<file path="config.mk">
export PLATFORM = asap7
export DESIGN_NAME = pci_arbiter
export DESIGN_NICKNAME = d
export VERILOG_FILES = /design/src/rtl/pci_arbiter.sv
export SDC_FILE = /design/constraint.sdc
export NUM_CORES = 1
export LEC_CHECK = 0
export BUFFER_PORTS_ARGS = -buffer_cell BUFx4_ASAP7_75t_R
export CAP_MARGIN = 30
export CORE_ASPECT_RATIO = 0.8
export CORE_MARGIN = 3
export CORE_UTILIZATION = 45
export CORNER = WC
export DETAILED_ROUTE_END_ITERATION = 10
export PLACE_DENSITY = 0.73
export SLEW_MARGIN = 20
export SYNTH_ARGS = -nofsm -noshare
export SYNTH_HDL_FRONTEND = slang
export SYNTH_SLANG_ARGS = --single-unit
</file>
<file path="constraint.sdc">
# times in ps, capacitances in fF
create_clock -name clk -period 1109 [get_ports clk]
set_input_delay 221.8 -clock clk [delete_from_list [all_inputs] [get_ports clk]]
set_output_delay 221.8 -clock clk [all_outputs]
set_load 5 [all_outputs]
</file>
<file path="src/rtl/pci_arbiter.sv">
// rtl/pci_arbiter.sv - Round-robin PCI bus arbiter for four masters
//
// Purpose:
//   Grants the shared PCI bus to one of four requesting masters in round-robin
//   order. It watches FRAME/IRDY to follow the transaction and inserts a
//   one-clock turnaround with all grants released between owners.
//
// Ports:
//   clk       in   1  bus clock, all state updates on posedge
//   RST       in   1  synchronous active-low reset
//   REQ       in   4  per-device request, active low (bit i = device i)
//   GNT       out  4  per-device grant, active low, at most one bit low
//   FRAME     in   1  shared PCI FRAME, active low, monitored only
//   IRDY      in   1  shared PCI IRDY, active low, monitored only
//   GNT_ID    out  2  index of the current or most recently granted device
//   BUS_IDLE  out  1  active low, low while the arbiter sits in IDLE
//
// Configuration:
//   PCI_ARB_PARK_EN  when defined, an idle bus is parked on last_grant.

module pci_arbiter (
  input  logic       clk,
  input  logic       RST,
  input  logic [3:0] REQ,
  output logic [3:0] GNT,
  input  logic       FRAME,
  input  logic       IRDY,
  output logic [1:0] GNT_ID,
  output logic       BUS_IDLE
);

  // One-hot state encoding.
  localparam logic [3:0] S_IDLE    = 4'b0001;
  localparam logic [3:0] S_GRANTED = 4'b0010;
  localparam logic [3:0] S_BUSY    = 4'b0100;
  localparam logic [3:0] S_TURN    = 4'b1000;

  logic [3:0] state;
  logic [1:0] last_grant;
  logic [3:0] wait_cnt;
  // Low for the first edge after reset release, so the earliest grant lands
  // on the second posedge with RST high.
  logic       ready;

  logic       bus_idle;
  logic       any_req;
  logic       can_grant;
  logic [1:0] winner;
  logic [1:0] cand;
  logic       found;
  logic [3:0] grant_vec;

  assign bus_idle  = FRAME & IRDY;
  assign any_req   = ~&REQ;
  assign can_grant = ready & bus_idle & any_req;
  assign grant_vec = ~(4'b0001 << winner);
  assign BUS_IDLE  = (state != S_IDLE);

  // Round-robin search starting just after the last winner. The i == 4 pass
  // wraps back to last_grant itself, so a lone repeat requester still wins.
  always_comb begin
    winner = last_grant;
    cand   = last_grant;
    found  = 1'b0;
    for (int i = 1; i <= 4; i++) begin
      cand = last_grant + i[1:0];
      if (!found && !REQ[cand]) begin
        winner = cand;
        found  = 1'b1;
      end
    end
  end

`ifdef PCI_ARB_PARK_EN
  logic parked;
  assign parked = (GNT != 4'hF);
`endif

  always_ff @(posedge clk) begin
    if (!RST) begin
      state      <= S_IDLE;
      GNT        <= 4'hF;
      GNT_ID     <= 2'd0;
      last_grant <= 2'd3;
      wait_cnt   <= 4'd0;
      ready      <= 1'b0;
    end else begin
      ready <= 1'b1;
      case (state)
        S_IDLE: begin
`ifdef PCI_ARB_PARK_EN
          if (parked && !REQ[last_grant] && bus_idle) begin
            // Parked owner asks for the bus: keep its grant, no turnaround.
            state    <= S_GRANTED;
            wait_cnt <= 4'd0;
          end else if (parked && any_req) begin
            // Another device wants the bus: drop the park for one TURN clock.
            GNT   <= 4'hF;
            state <= S_TURN;
          end else if (can_grant) begin
            GNT        <= grant_vec;
            GNT_ID     <= winner;
            last_grant <= winner;
            wait_cnt   <= 4'd0;
            state      <= S_GRANTED;
          end else if (!any_req && ready && bus_idle) begin
            GNT    <= ~(4'b0001 << last_grant);
            GNT_ID <= last_grant;
          end
`else
          if (can_grant) begin
            GNT        <= grant_vec;
            GNT_ID     <= winner;
            last_grant <= winner;
            wait_cnt   <= 4'd0;
            state      <= S_GRANTED;
          end
`endif
        end

        S_GRANTED: begin
          if (wait_cnt != 4'd15) begin
            wait_cnt <= wait_cnt + 4'd1;
          end
          // FRAME wins over a late REQ release: the master has already started.
          if (!FRAME) begin
            state <= S_BUSY;
          end else if (REQ[GNT_ID] || (wait_cnt == 4'd15)) begin
            GNT   <= 4'hF;
            state <= S_TURN;
          end
        end

        S_BUSY: begin
          if (bus_idle) begin
            GNT   <= 4'hF;
            state <= S_TURN;
          end
        end

        S_TURN: begin
          // The turnaround clock also makes the IDLE grant decision, so the
          // all-high gap between two owners is exactly one clock.
          if (can_grant) begin
            GNT        <= grant_vec;
            GNT_ID     <= winner;
            last_grant <= winner;
            wait_cnt   <= 4'd0;
            state      <= S_GRANTED;
          end else begin
            state <= S_IDLE;
          end
        end

        default: begin
          GNT   <= 4'hF;
          state <= S_IDLE;
        end
      endcase
    end
  end

endmodule

</file>
==> flow_metrics.tcl, run 1 <==
set metrics [dict create \
    p_sw_uw 17.4 \
    synth.avg_cell_area_um2 0.135 \
    synth_compound_area_share_pct 28.9 \
    die_w_um 12.8 \
    cp.required_ps 887 \
    worst_pin_slew_ps 130 \
    synth_comb_area_leader "simple AND/OR/NAND/NOR gates" \
    start_kind "flop" \
    seq_area_frac_synth_pct 29.9 \
    worstPathCellList "INVx1, AND4x2, INVx1, BUFx4" \
    root_buffer "BUFx2" \
    fill_cells 186 \
    synth.distinct_cells 33 \
    path_class "flop to output port" \
    cts_resized 0 \
    post-cts-setup-buffer-count 0 \
    place_congestion 0.471 \
    grt_max_degree 15 \
    endpoint_kind "output port" \
    detail_route.iter0.violations 47 \
    finalCoreUtilization_pct 54.1 \
    dp.cells 169 \
    cts.sinks 17 \
    boundaryPins 15 \
    htreeDepth 1 \
    ant_nets 0 \
    power_uw 46.1 \
    fp.dieH_um 11.4 \
    critPathSlowestCell "DFFHQNx1" \
    critPathMaxFanout 6 \
    routed_via_density 6.44 \
    p_leak_nw 221 \
    rows 19 \
    synth-simple-area-share_pct 28.9 \
    post-route-period-util_pct 52.0 \
    drcViolationCount 0 \
    grt_pass1_vias 1034 \
    finalSetupTns_ps 0 \
    antennaDiodeCount 0 \
    hpwl_um 246 \
    status "complete, no violations" \
    cp_data_arrival_time_ps 355 \
    maxCapViolations 0 \
    finalHoldViolCount 0 \
    combinationalPowerShare_pct 43.1 \
    netSwitchingFraction_pct 37.6 \
    vdd_drop_max_v 0.000917 \
    synth_top_cell_by_area "DFFHQNx1" \
    power_frac_clock_pct 15.9 \
    path_common_cell "INVx1" \
    die_area_um2 146 \
    synth_ff_type "DFFHQNx1" \
    power_density_nw_per_um2 2460 \
    layout.nets 144 \
    cts_tree "done" \
    synth_most_common_cell "INVx1" \
    vias 1114 \
    period_needed_ps 577 \
    fin_skew_ps 5.42 \
    coreArea_um2 34.6 \
    initial_core_util_pct 47.8 \
    syn-cell-area_um2 16.6 \
    slew_violations 0 \
    synthCells 123 \
    ys_warn_count 1 \
    slowest_delay_ps 123 \
    port_buffers 14 \
    gr-total-overflow 0 \
    first_pass_iters 4 \
    ys_top_cells_by_area "DFFHQNx1, AO31x2, NAND2x1, OA31x2, INVx1" \
    drt-wirelength-per-cell_um 1.82 \
    critPathBufInv 3 \
    clockBufferDepth 2 \
    cts_hold_buf 0 \
    p_seq_share_pct 41.0 \
    routed_wl_um 315 \
    final_cells 173 \
    cts_inserted_buffers 3 \
    cp_top_family "flip-flops" \
    synth_fa_ha_area_share_pct 0 \
    yosysTopAreaCellShare_pct 29.9 \
    setup_viol 0 \
    synth_xor_area_share_pct 2.99 \
    relSlewSlack_pct 59.4 \
    syn2layout_area_growth_pct 13.1 \
    synthArstFlopShare_pct 0 \
    p_int_uw 28.5 \
    rsz0062_at_grt "no" \
    clock_latency_ps 66 \
    syn_nets 131 \
    timing.fmax_mhz 1730 \
    hp-class "flop to flop" \
    drive_above_1_share_pct 38.5 \
    grt_pass1_wl_um 514 \
    clk_pin_slew_worst_paths_ps 47 \
    track_usage_pct 2.67 \
    synth_common_cells "INVx1, DFFHQNx1, NAND2x1" \
    yosys_register_bits 17 \
]
[power groups by stage]
stage	registers, mW	clock network, mW	logic [mW]
6_report	0.0189	0.00735	0.0199
5_1_grt	0.0190	0.00790	0.0208
4_1_cts	0.0189	0.00735	0.0200
3_5_place_dp	0.0195	0	0.0199
3_3_place_gp	0.0194	0	0.0197
2_1_floorplan	0.0187	0	0.0172
[worst register-to-register path: stages, from the launching register on]
cell and delay [ps]:
DFFHQNx1 129, INVx1 46, OR5x1 122, NAND3x2 62, OA31x2 52
[layout make-up]
class,count,area (um^2),share of cell area (%)
flip-flops and latches,17,4.96,26.5
multi-input cells,80,10.1,53.7
repair buffers,14,1.43,7.63
inverters,20,0.889,4.75
well taps,38,1.11,5.91
clock buffers,4,0.292,1.56
[final timing paths]
check	start	end	slack [ps]	cells after the start
min reg2reg	GNT_ID[0]	GNT_ID[0]	93	1
min	GNT_ID[0]	GNT_ID[0]	93	1
max reg2reg	state[2]	GNT[0]	684	4
max	state[0]	BUS_IDLE	532	4
[metal layers]
| layer | wire length, um | vias up | track usage (%) |
|---|---|---|---|
| M4 | 36 | 10 | 1.92 |
| M7 | 0 | - | 0 |
| M3 | 145 | 54 | 4.70 |
| M6 | 0 | 0 | 0 |
| M1 | - | 447 | - |
| M2 | 129 | 603 | 6.12 |
| M5 | 4 | 0 | 0.325 |
[per-stage QoR]
step | worst slack [ps] | cell area [um^2] | hold slack [ps]
2_1_floorplan | 623 | 16.6 | 87.5
3_3_place_gp | 566 | 18.4 | 91.2
3_5_place_dp | 559 | 18.4 | 91.2
4_1_cts | 534 | 18.7 | 93.0
5_1_grt | 517 | 18.7 | 98.5
6_report | 532 | 18.7 | 93.4
[state kept, by name (all words and copies together) (netlist names)]
register	count
last_grant	2
ready	1
GNT_ID	2
wait_cnt	4
GNT	4
state	4
[cells by family after synthesis]
logic type | count (synthesis)
flip-flops | 17
XOR/XNOR | 3
buffers and inverters | 26
AO/OA/AOI/OAI | 33
AND/OR/NAND/NOR | 44
[placed cells by master, fill, tap and decap left out, drive strengths merged, types with 4 or more instances in the layout]
cell	n
OAI21	4
NAND2	10
OA21	5
OA31	4
AND3	7
OR3	4
BUF	18
AND2	7
INV	20
AO21	5
AO31	4
DFFHQN	17
Power figures use the tool's default switching activity.
==> run 2: changes to the inputs <==
clock period = 550 ps   (was 1109 ps; I/O delays follow)
==> flow_metrics.tcl, run 2 (synthesis results as in run 1) <==
set metrics [dict create \
    status "complete, no violations" \
    cts_resized 0 \
    boundaryPins 15 \
    rsz0062_at_grt "no" \
    critPathSlowestCell "DFFHQNx1" \
    slew_violations 0 \
    min_delay_path_depth 1 \
    ant_nets 0 \
    maxCapViolations 0 \
    place_congestion 0.471 \
    final_cell_mix "INVx1, DFFHQNx1, BUFx4" \
    worst_pin_slew_ps 127 \
    vdd_drop_max_v 0.00186 \
    fin_skew_ps 5.11 \
    finalHoldViolCount 0 \
    path_class "flop to output port" \
    layout.nets 144 \
    track_usage_pct 2.59 \
    grtUsagem2_pct 5.79 \
    wl_m4_um 32 \
    busiest_layer "M2" \
    period_needed_ps 462 \
    critPathBufInv 3 \
    place_ws_ps 112 \
    post-cts-setup-buffer-count 0 \
    grt_max_degree 15 \
    gr-total-overflow 0 \
    start_kind "flop" \
    register_area_um2 4.96 \
    path_common_cell "INVx1" \
    drt-wirelength-per-cell_um 1.77 \
    routed_wl_um 306 \
    relSlewSlack_pct 60.2 \
    critPathMaxFanout 6 \
    fill_cells 191 \
    drcViolationCount 0 \
    clockBufferDepth 2 \
    post-route-period-util_pct 83.9 \
    slowest_delay_ps 121 \
    syn2layout_area_growth_pct 13.1 \
    die_area_um2 146 \
    path_depth 4 \
    hpwl_um 247 \
    setup_viol 0 \
    endpoint_kind "output port" \
    fp.dieH_um 11.4 \
    ff2ff_path_depth 4 \
    initial_core_util_pct 47.8 \
    power_density_nw_per_um2 4940 \
    wl_m2_um 128 \
    reg_top3 "GNT: 4 flops, state: 4 flops, wait_cnt: 4 flops" \
    detail_route.iter0.violations 61 \
    cts_tree "done" \
    grt_util_m4_pct 1.86 \
    root_buffer "BUFx2" \
    rows 19 \
    layout_commonest_cell "INVx1" \
    cp_top_family "flip-flops" \
    finalSetupTns_ps 0 \
    clk_pin_slew_worst_paths_ps 47 \
    drive_above_1_share_pct 38.5 \
    cp.required_ps 440 \
    vias 1101 \
    timing.fmax_mhz 2170 \
    p_leak_nw 221 \
    worstPathCellList "INVx1, AND4x2, INVx1, BUFx4" \
    cp_data_arrival_time_ps 352 \
    grt_pass1_wl_um 499 \
    port_buffers 14 \
    htreeDepth 1 \
    first_pass_iters 2 \
    multi_input_area_um2 10.1 \
    antennaDiodeCount 0 \
    coreArea_um2 34.6 \
    setup_slack_ps 88.4 \
    cts_hold_buf 0 \
    clock_latency_ps 66 \
    die_w_um 12.8 \
    hp-class "primary input to flop" \
    cts_inserted_buffers 3 \
    routed_via_density 6.36 \
    route.m3.wl_um 136 \
    use_m3_pct 4.49 \
    grt_pass1_vias 1036 \
    cts.sinks 17 \
]
## run 2: cell counts in the layout (fill, tap and decap cells not counted)
No cell type changed its count.
## run 2: worst paths after layout
| check | end | start | slack, ps |
|---|---|---|---|
| max | BUS_IDLE | state[0] | 88 |
| min | ready | RST | 69 |
| max reg2reg | GNT[0] | state[2] | 125 |
| min reg2reg | GNT_ID[0] | GNT_ID[0] | 92 |
## run 2: worst register-to-register path, stage delays in order (launching register included)
cell and delay [ps]:
DFFHQNx1 129, INVx1 46, OR5x1 121, NAND3x2 62, OA31x2 53
## run 2: report_power, final
part / internal (mW) / switching, mW
Sequential: 0.0337 / 0.00425
Clock: 0.00576 / 0.00901
Combinational: 0.0181 / 0.0215
Total: 0.0576 / 0.0348
## run 2: stage by stage
stage	hold slack [ps]	util (%)	power (mW)	std cells	instance area [um^2]
global placement	91.2	53.3	0.0786	169	18.4
floorplan	87.5	-	0.0723	123	16.6
finish	69.1	54.1	0.0926	173	18.7
detailed placement	92.2	53.3	0.0791	169	18.4
global route	65.4	54.1	0.0961	173	18.7
CTS	69.6	54.1	0.0929	173	18.7
## run 2: metal layers
layer	part of all wire, %	up-vias
M7	0	-
M6	0	0
M5	2.9	0
M4	10	10
M3	44	47
M2	42	597
M1	-	447
## run 2: area by class of cell
cell class / instances / share of cell area, %
inverters: 20 / 4.75
repair buffers: 14 / 7.63
well taps: 38 / 5.91
flip-flops and latches: 17 / 26.5
multi-input cells: 80 / 53.7
clock buffers: 4 / 1.56
==> run 3: changes to the inputs <==
ABC_AREA = 1   (was unset)
PLACE_DENSITY = 0.72   (was 0.73)
clock period = 480 ps   (was 550 ps; I/O delays follow)
==> flow_metrics.tcl, run 3 <==
set metrics [dict create \
    wl_m4_um 34 \
    finalHoldViolCount 0 \
    synthArstFlopShare_pct 0 \
    grt_pass1_vias 1359 \
    syn-cell-area_um2 20.0 \
    first_pass_iters 2 \
    grt_max_degree 15 \
    cts_inserted_buffers 3 \
    finalCoreUtilization_pct 54.2 \
    rr_endpoint "GNT[0]" \
    ant_nets 0 \
    endpoint_kind "flop" \
    cts.sinks 17 \
    fp.dieH_um 12.0 \
    drcViolationCount 0 \
    coreArea_um2 41.9 \
    syn_nets 179 \
    seq_area_frac_synth_pct 24.8 \
    critPathMaxFanout 14 \
    route.m3.wl_um 160 \
    slew_violations 0 \
    worst_pin_slew_ps 191 \
    synth_common_cells "INVx1, NOR2x1, OAI21x1" \
    die_area_um2 161 \
    worstHoldEndpoint "ready" \
    setup_viol 0 \
    p_leak_nw 275 \
    status "complete, no violations" \
    initial_core_util_pct 47.6 \
    vdd_drop_max_v 0.00139 \
    dp.cells 228 \
    yosysTopAreaCellShare_pct 24.8 \
    clk_pin_slew_worst_paths_ps 48 \
    ff2ff_path_depth 9 \
    highest_layer "M5" \
    vias 1406 \
    rsz0062_at_grt "no" \
    cp.required_ps 526 \
    drt-wirelength-per-cell_um 1.56 \
    routed_via_density 6.06 \
    syn2layout_area_growth_pct 13.9 \
    track_usage_pct 2.85 \
    wl_m2_um 149 \
    layout_commonest_cell "INVx1" \
    finalSetupTns_ps 0 \
    regToRegSetupSlack_ps 15 \
    synth_most_common_cell "INVx1" \
    timing.fmax_mhz 2150 \
    yosys_register_bits 17 \
    cp_data_arrival_time_ps 511 \
    reg_top3 "GNT: 4 flops, state: 4 flops, wait_cnt: 4 flops" \
    drive_above_1_share_pct 26.8 \
    detail_route.iter0.violations 18 \
    start_kind "flop" \
    maxCapViolations 0 \
    boundaryPins 15 \
    final_cell_mix "INVx1, NOR2x1, OAI21x1" \
    rows 21 \
    fin_skew_ps 5.87 \
    clockBufferDepth 2 \
    grt_pass1_wl_um 604 \
    post-cts-setup-buffer-count 0 \
    relSlewSlack_pct 40.4 \
    cts_tree "done" \
    hpwl_um 312 \
    min-delay-start "RST" \
    gr-total-overflow 0 \
    synth_ff_type "DFFHQNx1" \
    cts_hold_buf 0 \
    ys_warn_count 1 \
    clock_latency_ps 68 \
    post-route-period-util_pct 96.9 \
    period_needed_ps 465 \
    cts_resized 0 \
    synth.avg_cell_area_um2 0.117 \
    routed_wl_um 361 \
    antennaDiodeCount 0 \
    min_delay_path_depth 1 \
    ys_top_cells_by_area "DFFHQNx1, OAI21x1, NOR2x1, AOI21x1, NAND2x1" \
    root_buffer "BUFx2" \
    synth_top_cell_by_area "DFFHQNx1" \
    place_congestion 0.497 \
    synth.distinct_cells 27 \
    die_w_um 13.4 \
    reg2reg_from "last_grant[0]" \
    whs_ps 42.2 \
    hp-class "primary input to flop" \
    synthCells 171 \
    path_class "flop to flop" \
    power_density_nw_per_um2 4200 \
    final_cells 232 \
    port_buffers 14 \
    layout.nets 199 \
    htreeDepth 1 \
]
run 3: cell count changes after synthesis, moves of 4 or more:
| cell | previous run | this run |
|---|---|---|
| NOR2x2 | 0 | 4 |
| NOR2x1 | 3 | 20 |
| AOI21x1 | 1 | 15 |
| NAND2x2 | 0 | 4 |
| AO31x2 | 4 | 0 |
| INVx1 | 19 | 24 |
| NAND2x1 | 10 | 18 |
| OAI21x1 | 4 | 19 |
| OA31x2 | 4 | 0 |
run 3: how the worst max path moves through the flow:
stage                             start  endpoint  slack, ps
after global routing      last_grant[0]    GNT[0]          7
after CTS                 last_grant[0]    GNT[0]         19
after floorplan           last_grant[0]    GNT[0]         56
after global placement           REQ[1]    GNT[3]         24
final                     last_grant[0]    GNT[0]         15
after detailed placement         REQ[0]    GNT[0]         20
run 3: cell type report:
type / instances / area [um^2]
Tap cell: 42 / 1.22
Inverter: 26 / 1.20
Multi-Input combinational cell: 124 / 13.1
Sequential cell: 17 / 4.96
Clock buffer: 4 / 0.423
Timing Repair Buffer: 19 / 1.87
Fill cell: 210 / 19.2
run 3: stage by stage:
stage	setup slack, ps	cell area (um^2)	power, mW
final	14.8	22.7	0.0954
after global routing	6.97	22.7	0.0989
after floorplan	56.4	20.0	0.0680
after global placement	24.5	22.3	0.0740
after CTS	19.0	22.7	0.0958
after detailed placement	20.0	22.3	0.0745
run 3: power breakdown:
part | switching (mW) | total [mW] | internal (mW)
Clock | 0.0107 | 0.0226 | 0.0119
Sequential | 0.000970 | 0.0363 | 0.0352
Combinational | 0.0227 | 0.0366 | 0.0136
Total | 0.0344 | 0.0954 | 0.0607
run 3: metal layers:
layer / up-vias / track usage, %
M1: 590 / -
M2: 755 / 6.15
M3: 49 / 5.10
M4: 12 / 1.80
M5: 0 / 0.877
M6: 0 / 0
M7: - / 0
run 3: worst max-delay path, stage by stage (launching register included):
cell      delay, ps
DFFHQNx1         89
BUFx6f           46
XNOR2x1          62
NAND2x1          50
NAND2x1          33
NAND3x1          43
OAI21x1          27
OAI21x1          38
OAI21x1          30
NAND2x2          19
run 3: cells by family (layout without fill, tap and decap cells):
family	after synthesis	count (layout)	synth area share (%)
AND/OR/NAND/NOR	73	73	36.2
flip-flops	17	17	24.8
XOR/XNOR	2	2	1.68
buffers and inverters	30	49	9.72
AO/OA/AOI/OAI	49	49	27.5
